==> src/rtl/result_bcd_display_pkg.sv <==
// Shared types and constants for the result BCD display back end.
// Build option: LEADING_ZERO_BLANK_EN blanks leading zero digits.
package result_bcd_display_pkg;

    localparam int RES_W = 9;
    localparam int MAG_W = 8;

    typedef enum logic [1:0] {
        IDLE,
        CONV,
        LOAD
    } state_t;

    localparam logic [6:0] SEG_BLANK = 7'b1111111;
    localparam logic [6:0] SEG_0     = 7'b1000000;
    localparam logic [6:0] SEG_1     = 7'b1111001;
    localparam logic [6:0] SEG_2     = 7'b0100100;
    localparam logic [6:0] SEG_3     = 7'b0110000;
    localparam logic [6:0] SEG_4     = 7'b0011001;
    localparam logic [6:0] SEG_5     = 7'b0010010;
    localparam logic [6:0] SEG_6     = 7'b0000010;
    localparam logic [6:0] SEG_7     = 7'b1111000;
    localparam logic [6:0] SEG_8     = 7'b0000000;
    localparam logic [6:0] SEG_9     = 7'b0010000;

    // Double-dabble correction: add 3 to every nibble that is 5 or more.
    function automatic logic [11:0] bcd_adj(input logic [11:0] b);
        logic [11:0] r;
        r = b;
        for (int i = 0; i < 3; i++) begin
            if (b[i*4 +: 4] >= 4'd5) begin
                r[i*4 +: 4] = b[i*4 +: 4] + 4'd3;
            end
        end
        return r;
    endfunction

endpackage

==> src/rtl/result_bcd_display_if.sv <==
// Valid/ready handshake carrying the 9-bit result word.
// Build option: none.
interface result_bcd_display_if;
    import result_bcd_display_pkg::*;

    logic [RES_W-1:0] res_in;
    logic             res_valid;
    logic             res_ready;

    modport master (
        output res_in,
        output res_valid,
        input  res_ready
    );

    modport slave (
        input  res_in,
        input  res_valid,
        output res_ready
    );

endinterface

==> src/rtl/result_bcd_display_seg7_encode.sv <==
// BCD digit to active-low seven-segment code, bit order g..a.
// Build option: none.
module seg7_encode
    import result_bcd_display_pkg::*;
(
    input  logic [3:0] digit_i,
    input  logic       blank_i,
    output logic [6:0] seg_o
);

    // Decode one digit; non-BCD codes and blank show nothing.
    always_comb begin
        seg_o = SEG_BLANK;
        if (!blank_i) begin
            case (digit_i)
                4'd0:    seg_o = SEG_0;
                4'd1:    seg_o = SEG_1;
                4'd2:    seg_o = SEG_2;
                4'd3:    seg_o = SEG_3;
                4'd4:    seg_o = SEG_4;
                4'd5:    seg_o = SEG_5;
                4'd6:    seg_o = SEG_6;
                4'd7:    seg_o = SEG_7;
                4'd8:    seg_o = SEG_8;
                4'd9:    seg_o = SEG_9;
                default: seg_o = SEG_BLANK;
            endcase
        end
    end

endmodule

==> src/rtl/result_bcd_display.sv <==
// Result word to three seven-segment digits plus overflow LED.
// Build option: LEADING_ZERO_BLANK_EN blanks leading zero digits.
module result_bcd_display
    import result_bcd_display_pkg::*;
(
    input  logic                 clk,
    input  logic                 rst_n,
    result_bcd_display_if.slave  res,
    output logic [6:0]           hex0,
    output logic [6:0]           hex1,
    output logic [6:0]           hex2,
    output logic                 ovf_led,
    output logic                 disp_upd
);

    state_t           state_q;
    logic [MAG_W-1:0] mag_q;
    logic             flag_q;
    logic [11:0]      bcd_q;
    logic [2:0]       cnt_q;
    logic [6:0]       hex0_q;
    logic [6:0]       hex1_q;
    logic [6:0]       hex2_q;
    logic             ovf_q;
    logic             upd_q;

    logic [11:0]      bcd_d;
    logic [6:0]       seg0_d;
    logic [6:0]       seg1_d;
    logic [6:0]       seg2_d;
    logic             blank1_d;
    logic             blank2_d;

    assign bcd_d = bcd_adj(bcd_q);

`ifdef LEADING_ZERO_BLANK_EN
    assign blank2_d = (bcd_q[11:8] == 4'd0);
    assign blank1_d = (bcd_q[11:8] == 4'd0) && (bcd_q[7:4] == 4'd0);
`else
    assign blank2_d = 1'b0;
    assign blank1_d = 1'b0;
`endif

    seg7_encode u_enc0 (
        .digit_i (bcd_q[3:0]),
        .blank_i (1'b0),
        .seg_o   (seg0_d)
    );

    seg7_encode u_enc1 (
        .digit_i (bcd_q[7:4]),
        .blank_i (blank1_d),
        .seg_o   (seg1_d)
    );

    seg7_encode u_enc2 (
        .digit_i (bcd_q[11:8]),
        .blank_i (blank2_d),
        .seg_o   (seg2_d)
    );

    // Capture, convert over eight shifts, then latch the display.
    always_ff @(posedge clk) begin
        if (!rst_n) begin
            state_q <= IDLE;
            mag_q   <= '0;
            flag_q  <= 1'b0;
            bcd_q   <= '0;
            cnt_q   <= '0;
            hex0_q  <= SEG_BLANK;
            hex1_q  <= SEG_BLANK;
            hex2_q  <= SEG_BLANK;
            ovf_q   <= 1'b0;
            upd_q   <= 1'b0;
        end else begin
            upd_q <= 1'b0;
            case (state_q)
                IDLE: begin
                    if (res.res_valid) begin
                        mag_q   <= res.res_in[MAG_W-1:0];
                        flag_q  <= res.res_in[RES_W-1];
                        bcd_q   <= '0;
                        cnt_q   <= '0;
                        state_q <= CONV;
                    end
                end
                CONV: begin
                    {bcd_q, mag_q} <= {bcd_d[10:0], mag_q, 1'b0};
                    cnt_q          <= cnt_q + 3'd1;
                    if (cnt_q == 3'd7) begin
                        state_q <= LOAD;
                    end
                end
                LOAD: begin
                    hex0_q  <= seg0_d;
                    hex1_q  <= seg1_d;
                    hex2_q  <= seg2_d;
                    ovf_q   <= flag_q;
                    upd_q   <= 1'b1;
                    state_q <= IDLE;
                end
                default: state_q <= IDLE;
            endcase
        end
    end

    assign res.res_ready = (state_q == IDLE);
    assign hex0          = hex0_q;
    assign hex1          = hex1_q;
    assign hex2          = hex2_q;
    assign ovf_led       = ovf_q;
    assign disp_upd      = upd_q;

endmodule

==> src/flat_wrapper.sv <==
// flat-port wrapper written by rule: the top's interface ports become plain ports
module result_bcd_display_flat import result_bcd_display_pkg::*;
  (clk, rst_n, hex0, hex1, hex2, ovf_led, disp_upd, res_res_in, res_res_valid, res_res_ready);
  result_bcd_display_if res_i ();
  input  logic clk;
  input  logic rst_n;
  output logic [6:0] hex0;
  output logic [6:0] hex1;
  output logic [6:0] hex2;
  output logic ovf_led;
  output logic disp_upd;
  input wire logic [$bits(res_i.res_in)-1:0] res_res_in;
  input wire logic [$bits(res_i.res_valid)-1:0] res_res_valid;
  output wire logic [$bits(res_i.res_ready)-1:0] res_res_ready;
  assign res_i.res_in = res_res_in;
  assign res_i.res_valid = res_res_valid;
  assign res_res_ready = res_i.res_ready;
  result_bcd_display u_core (.clk(clk), .rst_n(rst_n), .res(res_i), .hex0(hex0), .hex1(hex1), .hex2(hex2), .ovf_led(ovf_led), .disp_upd(disp_upd));
endmodule
==> config.mk <==
export PLATFORM = ihp-sg13g2
export DESIGN_NAME = result_bcd_display_flat
export DESIGN_NICKNAME = d
export VERILOG_FILES = /design/src/rtl/result_bcd_display_pkg.sv /design/src/rtl/result_bcd_display_if.sv /design/src/rtl/result_bcd_display_seg7_encode.sv /design/src/rtl/result_bcd_display.sv /design/src/flat_wrapper.sv
export SDC_FILE = /design/constraint.sdc
export NUM_CORES = 1
export LEC_CHECK = 0
export BUFFER_PORTS_ARGS = -buffer_cell sg13g2_buf_2
export CAP_MARGIN = 20
export CELL_PAD_IN_SITES_DETAIL_PLACEMENT = 0
export CELL_PAD_IN_SITES_GLOBAL_PLACEMENT = 1
export CORE_UTILIZATION = 47
export CTS_BUF_LIST = sg13g2_buf_4
export CTS_CLUSTER_SIZE = 7
export DETAILED_ROUTE_END_ITERATION = 8
export PLACE_DENSITY = 0.89
export SLEW_MARGIN = 0
export SYNTH_ARGS = -nofsm -noshare
export SYNTH_HDL_FRONTEND = slang
export SYNTH_SLANG_ARGS = --single-unit
export TNS_END_PERCENT = 5
==> constraint.sdc <==
create_clock -name clk -period 1.1 [get_ports clk]
set_input_delay 0.165 -clock clk [delete_from_list [all_inputs] [get_ports clk]]
set_output_delay 0.165 -clock clk [all_outputs]
set_load 0.01 [all_outputs]
Word-level counts from Yosys, hierarchy flattened
Memories as Yosys holds them, arrays and structs flattened. A register that Yosys moved wholly into a read port is not among the register bits.
Cells that the tools add are included.
Operators by class
  $mul: 0
  add/subtract/negate cells: 4
  equality and inequality tests: 5
  bitwise operators: 0
  multiplexer cells: 13
  magnitude comparators: 3
  divide/modulo/power cells: 0
  shift operators: 0
  reductions and logical operators: 8
Operators with widths (number)
  one-hot mux 12 bit (2 select lines): 1
  one-hot mux 8 bit (2 select lines): 1
  >= comparator 4 x 3 -> 1 bit, second input constant: 3
  two-way mux 12 bit: 1
  adder 4 x 2 -> 4 bit, second input constant: 2
  two-way mux 4 bit: 2
  two-way mux 8 bit: 1
  two-way mux 3 bit: 2
  one-hot mux 3 bit (2 select lines): 1
  AND reduction 2 bit: 3
  two-way mux 2 bit: 2
  one-hot mux 2 bit (2 select lines): 1
  adder 3 x 1 -> 3 bit, second input constant: 1
  adder 3 x 2 -> 3 bit, second input constant: 1
  equality test 3 bit, second input constant: 1
  logical NOT 1 bit: 3
  equality test 2 x 1 -> 1 bit, second input constant: 1
  equality test 2 bit, second input constant: 1
  logical NOT 2 bit: 1
  != test 2 x 1 -> 1 bit, second input constant: 1
  != test 2 bit, second input constant: 1
  nonzero test 2 bit: 1
  two-way mux 1 bit: 1
Word-level totals
  bits in latches: 0
  output and inout bits: 24
  ROM bits: 336
  word-level logic and storage cells: 43
  register bits after elaboration: 28
  input port bits: 12
  RAM bits: 0
  memories: 3
Memory list
  (no name shown): words 16, bits a word 7, rd ports 1, clocked after Yosys merged registers in 1, wr ports 0, RTL line result_bcd_display_seg7_encode.sv:15  | case (digit_i)
  (no name shown): words 16, bits a word 7, rd ports 1, clocked after Yosys merged registers in 1, wr ports 0, RTL line result_bcd_display_seg7_encode.sv:15
  (no name shown): words 16, bits a word 7, rd ports 1, clocked after Yosys merged registers in 1, wr ports 0, RTL line result_bcd_display_seg7_encode.sv:15

Depth between registers and ports, before layout
Gate-level depths: netlist of the first run.
  depth after elaboration: 3
  mapped depth: 7
  depth with buffers taken out: 4

By module
From an unflattened synthesis of the first run, not the netlist that was laid out.
Second synthesis, totals
  cell total of the unflattened synthesis: 341
  area, all modules: 5123.7 µm²
By module, submodules not included
  result_bcd_display: times used 1, area an instance 4113.1 µm², cells each 247, sequential area each 2400.5 µm²
  seg7_encode at u_core.u_enc1 ...: times used 2, area an instance 361.1 µm², cells each 33, sequential area each 0.0 µm²
  seg7_encode at u_core.u_enc0: times used 1, area an instance 288.5 µm², cells each 28, sequential area each 0.0 µm²

Least setup slack after synthesis of the first run
Ideal clock, no wire load.
  path type: register to register
  start point: register u_core.state_q[0]
  end point: register u_core.hex1_q[6], in the netlist u_core.hex1[6]
  cell stages (with the launch flop): 7
  library setup time: 0.126 ns
  buffers on the path: 3
  data arrival time: 0.716 ns
  slack: 0.258 ns
  clock period less this slack: 0.842 ns
  data required time: 0.974 ns
  path through: dfrbpq_1 buf_8 nand2b_2 buf_8 buf_16 nor4_2 o21ai_1
On the way
  cells in the longest elaborated chain, start to end: 1
Ends and longest elaborated chain
  start: declaration: RTL line result_bcd_display.sv:16  | state_t state_q;
  start signal: assignment: RTL line result_bcd_display.sv:65  | state_q <= IDLE;
  start signal: assignment: RTL line result_bcd_display.sv:84  | state_q <= CONV;
  start signal: assignment: RTL line result_bcd_display.sv:91  | state_q <= LOAD;
  equality test 2 bit: RTL line result_bcd_display.sv:77  | case (state_q)
  end: declaration: RTL line result_bcd_display.sv:22  | logic [6:0] hex1_q;
Every way passes these cells.
A chain may end at the register's enable or synchronous reset.

Worst setup path after layout of the first run
  start point: register u_core.state_q[1]
  end point: output port res_res_ready
On the way
  cells in the longest elaborated chain, start to end: 1
Ends and longest elaborated chain
  logical NOT 2 bit: RTL line result_bcd_display.sv:107  | assign res.res_ready = (state_q == IDLE);
  end: declaration: RTL line flat_wrapper.sv:14  | output wire logic [$bits(res_i.res_ready)-1:0] res_res_ready;
Every way passes these cells.

==> results of run 1 <==
logic make-up after synthesis:
group / share of synthesized area, %
buf+inv: 7.90
compound gates: 19.3
mux: 1.08
other cells: 0.144
simple gates: 23.2
xor+xnor: 0.862
flops: 47.5
per-stage QoR:
stage               hold slack, ps  worst slack [ps]
detailed placement             280              96.4
floorplan                      263               258
global placement               276              90.9
finish                         189              88.5
global route                   176              16.9
CTS                            185              80.3
cells in the final DEF, fill, tap and decap left out, types with 15 or more instances in the layout:
cell | netlist | final
buf_2 | 6 | 40
nand2_1 | 22 | 22
nor2_1 | 41 | 41
a21oi_1 | 26 | 26
tiehi | 1 | 49
inv_1 | 15 | 22
dfrbpq_1 | 49 | 48
o21ai_1 | 60 | 60
buf_1 | 14 | 36
nor3_1 | 15 | 15
per-layer routing:
metal / share of wire (%) / global-route usage, % / up-vias
Metal5: 0 / 0 / -
Metal4: 3.0 / 0 / 0
Metal3: 45 / 10.1 / 53
Metal2: 52 / 16.6 / 1095
Metal1: - / - / 1343
flip-flops by register name (all words and copies together) (netlist names):
| register | cells |
|---|---|
| u_core.mag_q | 8 |
| u_core.hex2 | 7 |
| u_core.bcd_q | 12 |
| u_core.ovf_led | 1 |
| u_core.flag_q | 1 |
| u_core.cnt_q | 3 |
| u_core.hex1 | 7 |
| u_core.state_q | 2 |
| u_core.hex0 | 7 |
| u_core.disp_upd | 1 |
path summary, 6_finish.rpt:
kind	from	to	depth (start not counted)
max	u_core.state_q[1]	res_res_ready	3
min	res_res_in[7]	u_core.mag_q[7]	3
max reg2reg	u_core.state_q[1]	u_core.hex2[1]	5
min reg2reg	u_core.cnt_q[2]	u_core.cnt_q[2]	2
area by class of cell:
cell class / count / area, um^2 / area share (%)
Timing Repair Buffer: 77 / 639 / 10.8
Multi-Input combinational cell: 238 / 2250 / 38.1
Clock buffer: 9 / 131 / 2.21
Clock inverter: 7 / 38.1 / 0.646
Sequential cell: 49 / 2400 / 40.7
Inverter: 16 / 88.9 / 1.51
Tie cell: 49 / 356 / 6.03
repair_timing:
item / 4_1_cts / 5_1_grt
hold buffers: 0 / 0
resized for setup: 0 / 2
endpoints found under the setup margin: 0 / 3
power groups by stage:
| stage | Combinational, uW | Clock [uW] | Sequential (uW) |
|---|---|---|---|
| after CTS | 149 | 752 | 2340 |
| after global routing | 173 | 824 | 2340 |
| final | 151 | 723 | 2340 |
| after floorplan | 118 | 0 | 2370 |
| after global placement | 147 | 0 | 2370 |
| after detailed placement | 149 | 0 | 2370 |
worst reg2reg max path, stage by stage, from the launching register on:
cell	delay (ps)
dfrbpq_1	270
nand2b_2	170
buf_4	140
buf_2	120
nor3_1	110
nand2b_1	80
==> metrics.csv, run 1 <==
metric,value,unit
status,completed,
rows,27,
final_cells,445,
netlist.area_leader.share,47.5,%
relSlewSlack,91.6,%
antenna_cells,0,
endpoint_kind,output pin,
utilization,56.0,%
drive_gt1_share,15.7,%
num-nets-final,452,
metal4_length,263,um
antenna_found_initial,0,
ys.warnings.count,1,
finalHoldViolations,0,
skew,3.81,ps
syn-instance-count,330,
critical_path_arrival,850,ps
swShare,15.9,%
routedWlPerCell,19.6,um
die_h,139,um
start_kind,flip-flop,
ant_nets,0,
place_congestion,0.477,
worst_setup_hold_path_clk_slew,50,ps
hpwl,6830,um
max-cap-violations,0,
taps,0,
grt_start_max_net_pins,9,
fin_crit,1010,ps
yosysUniqueCellTypes,34,
p_int,2700,uW
rsz0062_at_grt,false,
path_class,reg2out,
clock_latency,230,ps
post-place-cells,429,
metal2Wirelength,4550,um
die_area,19200,um^2
synthTopCellsByArea,"dfrbpq_1 48%, o21ai_1 11%, nor2_1 5.9%",
cts_root_buf,buf_4,
grt_pass1_wl,14500,um
finalSetupTns,0,ps
required,940,ps
synth-seq-cells,49,
totalWireLength,8710,um
core,10500,um^2
yosysTopAreaCell,dfrbpq_1,
synth_commonest_cells,"60 x o21ai_1, 49 x dfrbpq_1, 41 x nor2_1",
r2r_slack,90,ps
worstPathMaxFanout,7,
pwr-share-comb,4.7,%
drc_errors,0,
num_vias,2491,
drv_fanout,0,
cpLargestDelayFamily,buffers and inverters,
place_area,5730,um^2
pin_count,36,
cts_tree,done,
synthesis.area,5050,um^2
critPathBufInv,2,
cts_made_buffers,9,
yosysMostFrequentCell,o21ai_1,
crit_chain,buf_1 > nor2_1 > buf_2,
gr-usage-all-layers,6.49,%
power_density,545,nW/um^2
clockPowerShare,22.5,%
ys.flop_type,dfrbpq_1,
dr.first_iter.drc_count,100,
chipWidth,139,um
finalSetupViolCount,0,
total_power,3220,uW
fmax,0.989,GHz
final_max_slew_viol_count,0,
cts_buffer_depth,2,
routed_via_density,5.60,
grt_pass1_vias,2542,
vdd_drop_max,5.09,mV
max_stage_delay,270,ps
wl_metal3,3900,um
tightest_slew,211,ps
initial_core_util,48.0,%
cts.sink_count,49,
fillers,609,
cts_setup_buffers,0,
port_buffers,35,
p_switching,511,uW
hp-class,in2reg,
syn-mean-instance-area,15.3,um^2
finalCritPeriodShare,92.0,%
slowest_stage,dfrbpq_1,
drt_first_pass_iters,4,
grt_overflow,0,
htreeDepth,3,
design_area,5900,um^2
syn2layout_area_growth,16.8,%
power.leakage,0.309,uW
seqPwrFrac,72.8,%
ys_seq_area_share,47.5,%
No activity file was read; power rests on OpenSTA's default activity.
==> run 2, diff against run 1 <==
==> constraint.sdc (replaced) <==
create_clock -name clk -period 1.1 [get_ports clk]
set_input_delay 0.11 -clock clk [delete_from_list [all_inputs] [get_ports clk]]
set_output_delay 0.11 -clock clk [all_outputs]
set_load 0.01 [all_outputs]
==> metrics.csv, run 2 (same netlist as run 1, synthesis figures left out) <==
metric,value,unit,change
dr.first_iter.drc_count,124,,+24%
antenna_found_initial,0,,unchanged
vdd_drop_max,6.80,mV,+34%
crit_chain,nand2b_2 > buf_1 > nand2_1 > nor2_1 > a21oi_1,,
grt_pass1_wl,14600,um,+0.25%
die_h,139,um,unchanged
cts_buffer_depth,2,,unchanged
layout_commonest_cell,o21ai_1,,
endpoint_kind,flip-flop,,
fmax,0.995,GHz,+0.59%
antenna_cells,0,,unchanged
grt_overflow,0,,unchanged
total_power,3210,uW,about the same
grt_start_max_net_pins,9,,unchanged
post_cts_resize_count,0,,unchanged
fin_crit,1010,ps,-5.94 ps
hpwl,6620,um,-3.1%
regMostFlops,u_core.bcd_q,,
power_density,548,nW/um^2,+0.47%
status,completed,,
chipWidth,139,um,unchanged
skew,4.79,ps,+0.981 ps
cts_root_buf,buf_4,,
gr-usage-all-layers,6.56,%,+0.063 points
totalWireLength,8580,um,-1.5%
required,1210,ps,+270 ps
rows,27,,unchanged
max_stage_delay,230,ps,-40 ps
ant_nets,0,,unchanged
taps,0,,unchanged
cpLargestDelayFamily,simple AND/OR/NAND/NOR gates,,
path_class,reg2reg,,
grt_pass1_vias,2600,,+2.3%
start_kind,flip-flop,,
cts_setup_buffers,0,,unchanged
tightest_slew,221,ps,+9.98 ps
worstPathMaxFanout,8,,+1
routed_via_density,5.50,,-1.8%
regArea,2400,um^2,about the same
power.leakage,0.313,uW,+1.3%
initial_core_util,48.0,%,unchanged
final_max_slew_viol_count,0,,unchanged
finalHoldViolations,0,,unchanged
drv_fanout,0,,unchanged
critical_path_arrival,1120,ps,+270 ps
hp-class,in2reg,,
clock_latency,230,ps,about the same
multi_input_area,2250,um^2,unchanged
finalCritPeriodShare,91.4,%,-0.54 points
finalSetupViolCount,0,,unchanged
reg.largest.list,"u_core.bcd_q (12), u_core.mag_q (8)",,
slowest_stage,dfrbpq_1,,
routedWlPerCell,19.4,um,-0.82%
drt_first_pass_iters,4,,unchanged
cts.sink_count,49,,unchanged
port_buffers,35,,unchanged
place_congestion,0.476,,-0.13%
num_vias,2429,,-2.5%
critPathBufInv,1,,-1
drc_errors,0,,unchanged
fillers,615,,+0.99%
worst_setup_hold_path_clk_slew,50,ps,about the same
finalSetupTns,0,ps,unchanged
rsz0062_at_grt,false,,
htreeDepth,3,,unchanged
core,10500,um^2,unchanged
hold_buffers,0,,unchanged
max-cap-violations,0,,unchanged
cts_tree,done,,
drive_gt1_share,15.2,%,-0.57 points
largest_reg_flops,12,,unchanged
cts_made_buffers,9,,unchanged
syn2layout_area_growth,16.1,%,
die_area,19200,um^2,unchanged
pin_count,36,,unchanged
num-nets-final,449,,-0.66%
mostFrequentLayoutCells,"60 x o21ai_1, 49 x dfrbpq_1, 49 x tiehi",,
relSlewSlack,91.2,%,-0.40 points
## run 2: cell types whose count changed in the layout (fill, tap and decap cells not counted)
cell      change
buf_1         -1
buf_2         -1
buf_4         -1
dfrbpq_1      +1
dfrbpq_2      -1
## run 2: path summary, 6_finish.rpt
kind / endpoint / slack [ps] / from / depth (start not counted)
hold / removal: u_core.mag_q[7] / 130 / res_res_in[7] / 3
setup reg to reg: u_core.hex0[0] / 90 / u_core.state_q[0] / 5
setup / recovery: u_core.hex0[0] / 90 / u_core.state_q[0] / 5
hold reg to reg: u_core.cnt_q[2] / 300 / u_core.cnt_q[2] / 2
## run 2: cell type report
class / count / share of cell area, %
flip-flops and latches: 49 / 40.9
clock buffers: 9 / 2.23
clock inverters: 7 / 0.649
tie cells: 49 / 6.06
multi-input cells: 238 / 38.3
repair buffers: 74 / 10.4
inverters: 16 / 1.52
## run 2: metal layers
layer / global-route usage, % / vias to the layer above / wire [um]
Metal4: 0 / 0 / 230
Metal5: 0 / - / 0
Metal3: 10.1 / 46 / 3710
Metal2: 16.9 / 1047 / 4640
Metal1: - / 1336 / -
## run 2: stage by stage
step,hold slack (ps),area (um^2),cells,util (%),worst slack (ps)
CTS,111,5860,442,55.7,62.4
detailed placement,285,5700,426,54.1,80.9
global route,116,5870,442,55.7,0.0412
global placement,276,5700,426,54.1,98.9
finish,126,5870,442,55.7,94.5
floorplan,263,5400,378,-,258
## run 2: where the power goes
part | internal, uW | switching [uW] | total (uW)
clock network | 321 | 401 | 721
registers | 2330 | 13.5 | 2340
logic | 54.6 | 96.2 | 151
## run 2: worst min-delay path: stages
cell and delay, ps:
buf_2 60, o21ai_1 90, a221oi_1 60
==> run 3, diff against run 2 <==
--- a/config.mk
+++ b/config.mk
@@ -9,6 +9,7 @@
 export CAP_MARGIN = 20
 export CELL_PAD_IN_SITES_DETAIL_PLACEMENT = 0
 export CELL_PAD_IN_SITES_GLOBAL_PLACEMENT = 1
+export CORE_ASPECT_RATIO = 1.25
 export CORE_UTILIZATION = 47
 export CTS_BUF_LIST = sg13g2_buf_4
 export CTS_CLUSTER_SIZE = 7
==> metrics.csv, run 3 (same netlist as run 1, synthesis figures left out) <==
metric,value,unit,change
ant_nets,0,,unchanged
finalCritPeriodShare,91.0,%,-0.39 points
pwr-share-comb,4.7,%,about the same
drv_fanout,0,,unchanged
die_area,19300,um^2,+0.23%
cts.sink_count,49,,unchanged
rsz0062_at_grt,false,,
whs,142,ps,+16.5 ps
gr-usage-all-layers,6.86,%,+0.30 points
p_int,2700,uW,about the same
drc_errors,0,,unchanged
final_max_slew_viol_count,0,,unchanged
drt_first_pass_iters,4,,unchanged
cts_buffer_depth,2,,unchanged
tightest_slew,220,ps,-0.698 ps
regMostFlops,u_core.bcd_q,,
chipWidth,128,um,-7.9%
hp-class,in2reg,,
rows,30,,+11%
worstPathMaxFanout,7,,-1
wl_metal3,3490,um,-5.9%
endpoint_kind,flip-flop,,
start_kind,flip-flop,,
clock_latency,230,ps,about the same
status,completed,,
metal4_length,271,um,+18%
fin_crit,1000,ps,-4.32 ps
slowest_stage,dfrbpq_1,,
layout_commonest_cell,o21ai_1,,
critPathBufInv,2,,+1
grt_pass1_wl,14900,um,+2.6%
finalSetupTns,0,ps,unchanged
crit_chain,inv_2 > buf_1 > nand2_1 > a221oi_1,,
htreeDepth,3,,unchanged
antenna_found_initial,0,,unchanged
worst_setup_hold_path_clk_slew,50,ps,about the same
hpwl,7000,um,+5.8%
p_switching,512,uW,+0.32%
hold_buffers,0,,unchanged
max_stage_delay,240,ps,about the same
vdd_drop_max,9.12,mV,+34%
taps,0,,unchanged
largest_reg_flops,12,,unchanged
totalWireLength,8740,um,+1.8%
path_class,reg2reg,,
pin_count,36,,unchanged
finalHoldViolations,0,,unchanged
relSlewSlack,91.2,%,about the same
initial_core_util,48.4,%,+0.37 points
grt_pass1_vias,2466,,-5.2%
power_density,545,nW/um^2,-0.52%
cts_made_buffers,9,,unchanged
max-cap-violations,0,,unchanged
metal2Wirelength,4950,um,+6.7%
routedWlPerCell,19.7,um,+1.4%
swShare,15.9,%,+0.046 points
mostFrequentLayoutCells,"60 x o21ai_1, 49 x dfrbpq_1, 49 x tiehi",,
skew,4.02,ps,-0.779 ps
finalSetupViolCount,0,,unchanged
cts_root_buf,buf_4,,
core,10500,um^2,-0.78%
cpLargestDelayFamily,flip-flops,,
top_layer_used,Metal5,,
utilization,56.5,%,+0.75 points
required,1180,ps,-30 ps
num-nets-final,451,,+0.45%
grt_overflow,0,,unchanged
critical_path_arrival,1080,ps,-40 ps
power.leakage,0.306,uW,-2.2%
die_h,151,um,+8.8%
drive_gt1_share,15.5,%,+0.38 points
fmax,0.999,GHz,+0.43%
dr.first_iter.drc_count,119,,-4.0%
grt_start_max_net_pins,9,,unchanged
reg.largest.list,"u_core.bcd_q (12), u_core.mag_q (8)",,
place_congestion,0.488,,+2.3%
routed_via_density,5.52,,+0.49%
port_buffers,35,,unchanged
antenna_cells,0,,unchanged
syn2layout_area_growth,16.8,%,
cts_setup_buffers,0,,unchanged
cts_tree,done,,
seqPwrFrac,72.9,%,about the same
num_vias,2452,,+0.95%
clockPowerShare,22.4,%,about the same
-- run 3: changes by cell type in the layout (fill, tap and decap cells not counted), sizes merged --
| cell | previous run | this run |
|---|---|---|
| buf | 83 | 85 |
-- run 3: through the flow --
step | setup slack (ps) | total power (uW) | instances | cell area, um^2
floorplan | 258 | 2480 | 378 | 5400
global placement | 89.1 | 2520 | 428 | 5730
detailed placement | 75.5 | 2520 | 428 | 5730
CTS | 50.3 | 3240 | 444 | 5900
global route | 2.04 | 3330 | 444 | 5900
finish | 98.8 | 3210 | 444 | 5900
-- run 3: per-layer routing --
layer	track usage, %	up-vias
Metal1	-	1339
Metal2	19.1	1072
Metal3	9.58	38
Metal4	0	3
Metal5	0	-
-- run 3: final timing paths --
kind / from / to / slack [ps] / cells past startpoint
worst min register to register: u_core.cnt_q[2] / u_core.cnt_q[2] / 290 / 2
worst max-delay path: u_core.state_q[1] / u_core.mag_q[7] / 100 / 4
worst min-delay path: res_res_in[8] / u_core.flag_q / 140 / 3
worst max register to register: u_core.state_q[1] / u_core.mag_q[7] / 100 / 4
-- run 3: cell type report --
class	instances	area, um^2
multi-input combinational	238	2250
fill	603	4550
tie	49	356
clock inverter	7	38.1
timing repair buffer	76	640
inverter	16	88.9
clock buffer	9	131
sequential	49	2400
-- run 3: timing repair --
action | in CTS | in global routing
endpoints found under the setup margin | 0 | 2
resized for setup | 0 | 1
endpoints found under the hold margin | 0 | 0
-- run 3: worst min-delay path, cell delays in order --
cell,delay (ps)
buf_2,60
mux2_1,100
and2_1,70
-- run 3: power by group through the flow --
stage | sequential [uW] | clock [uW] | combinational, uW
2_1_floorplan | 2370 | 0 | 118
3_3_place_gp | 2370 | 0 | 145
3_5_place_dp | 2370 | 0 | 146
4_1_cts | 2340 | 747 | 147
5_1_grt | 2340 | 818 | 171
6_report | 2340 | 721 | 150
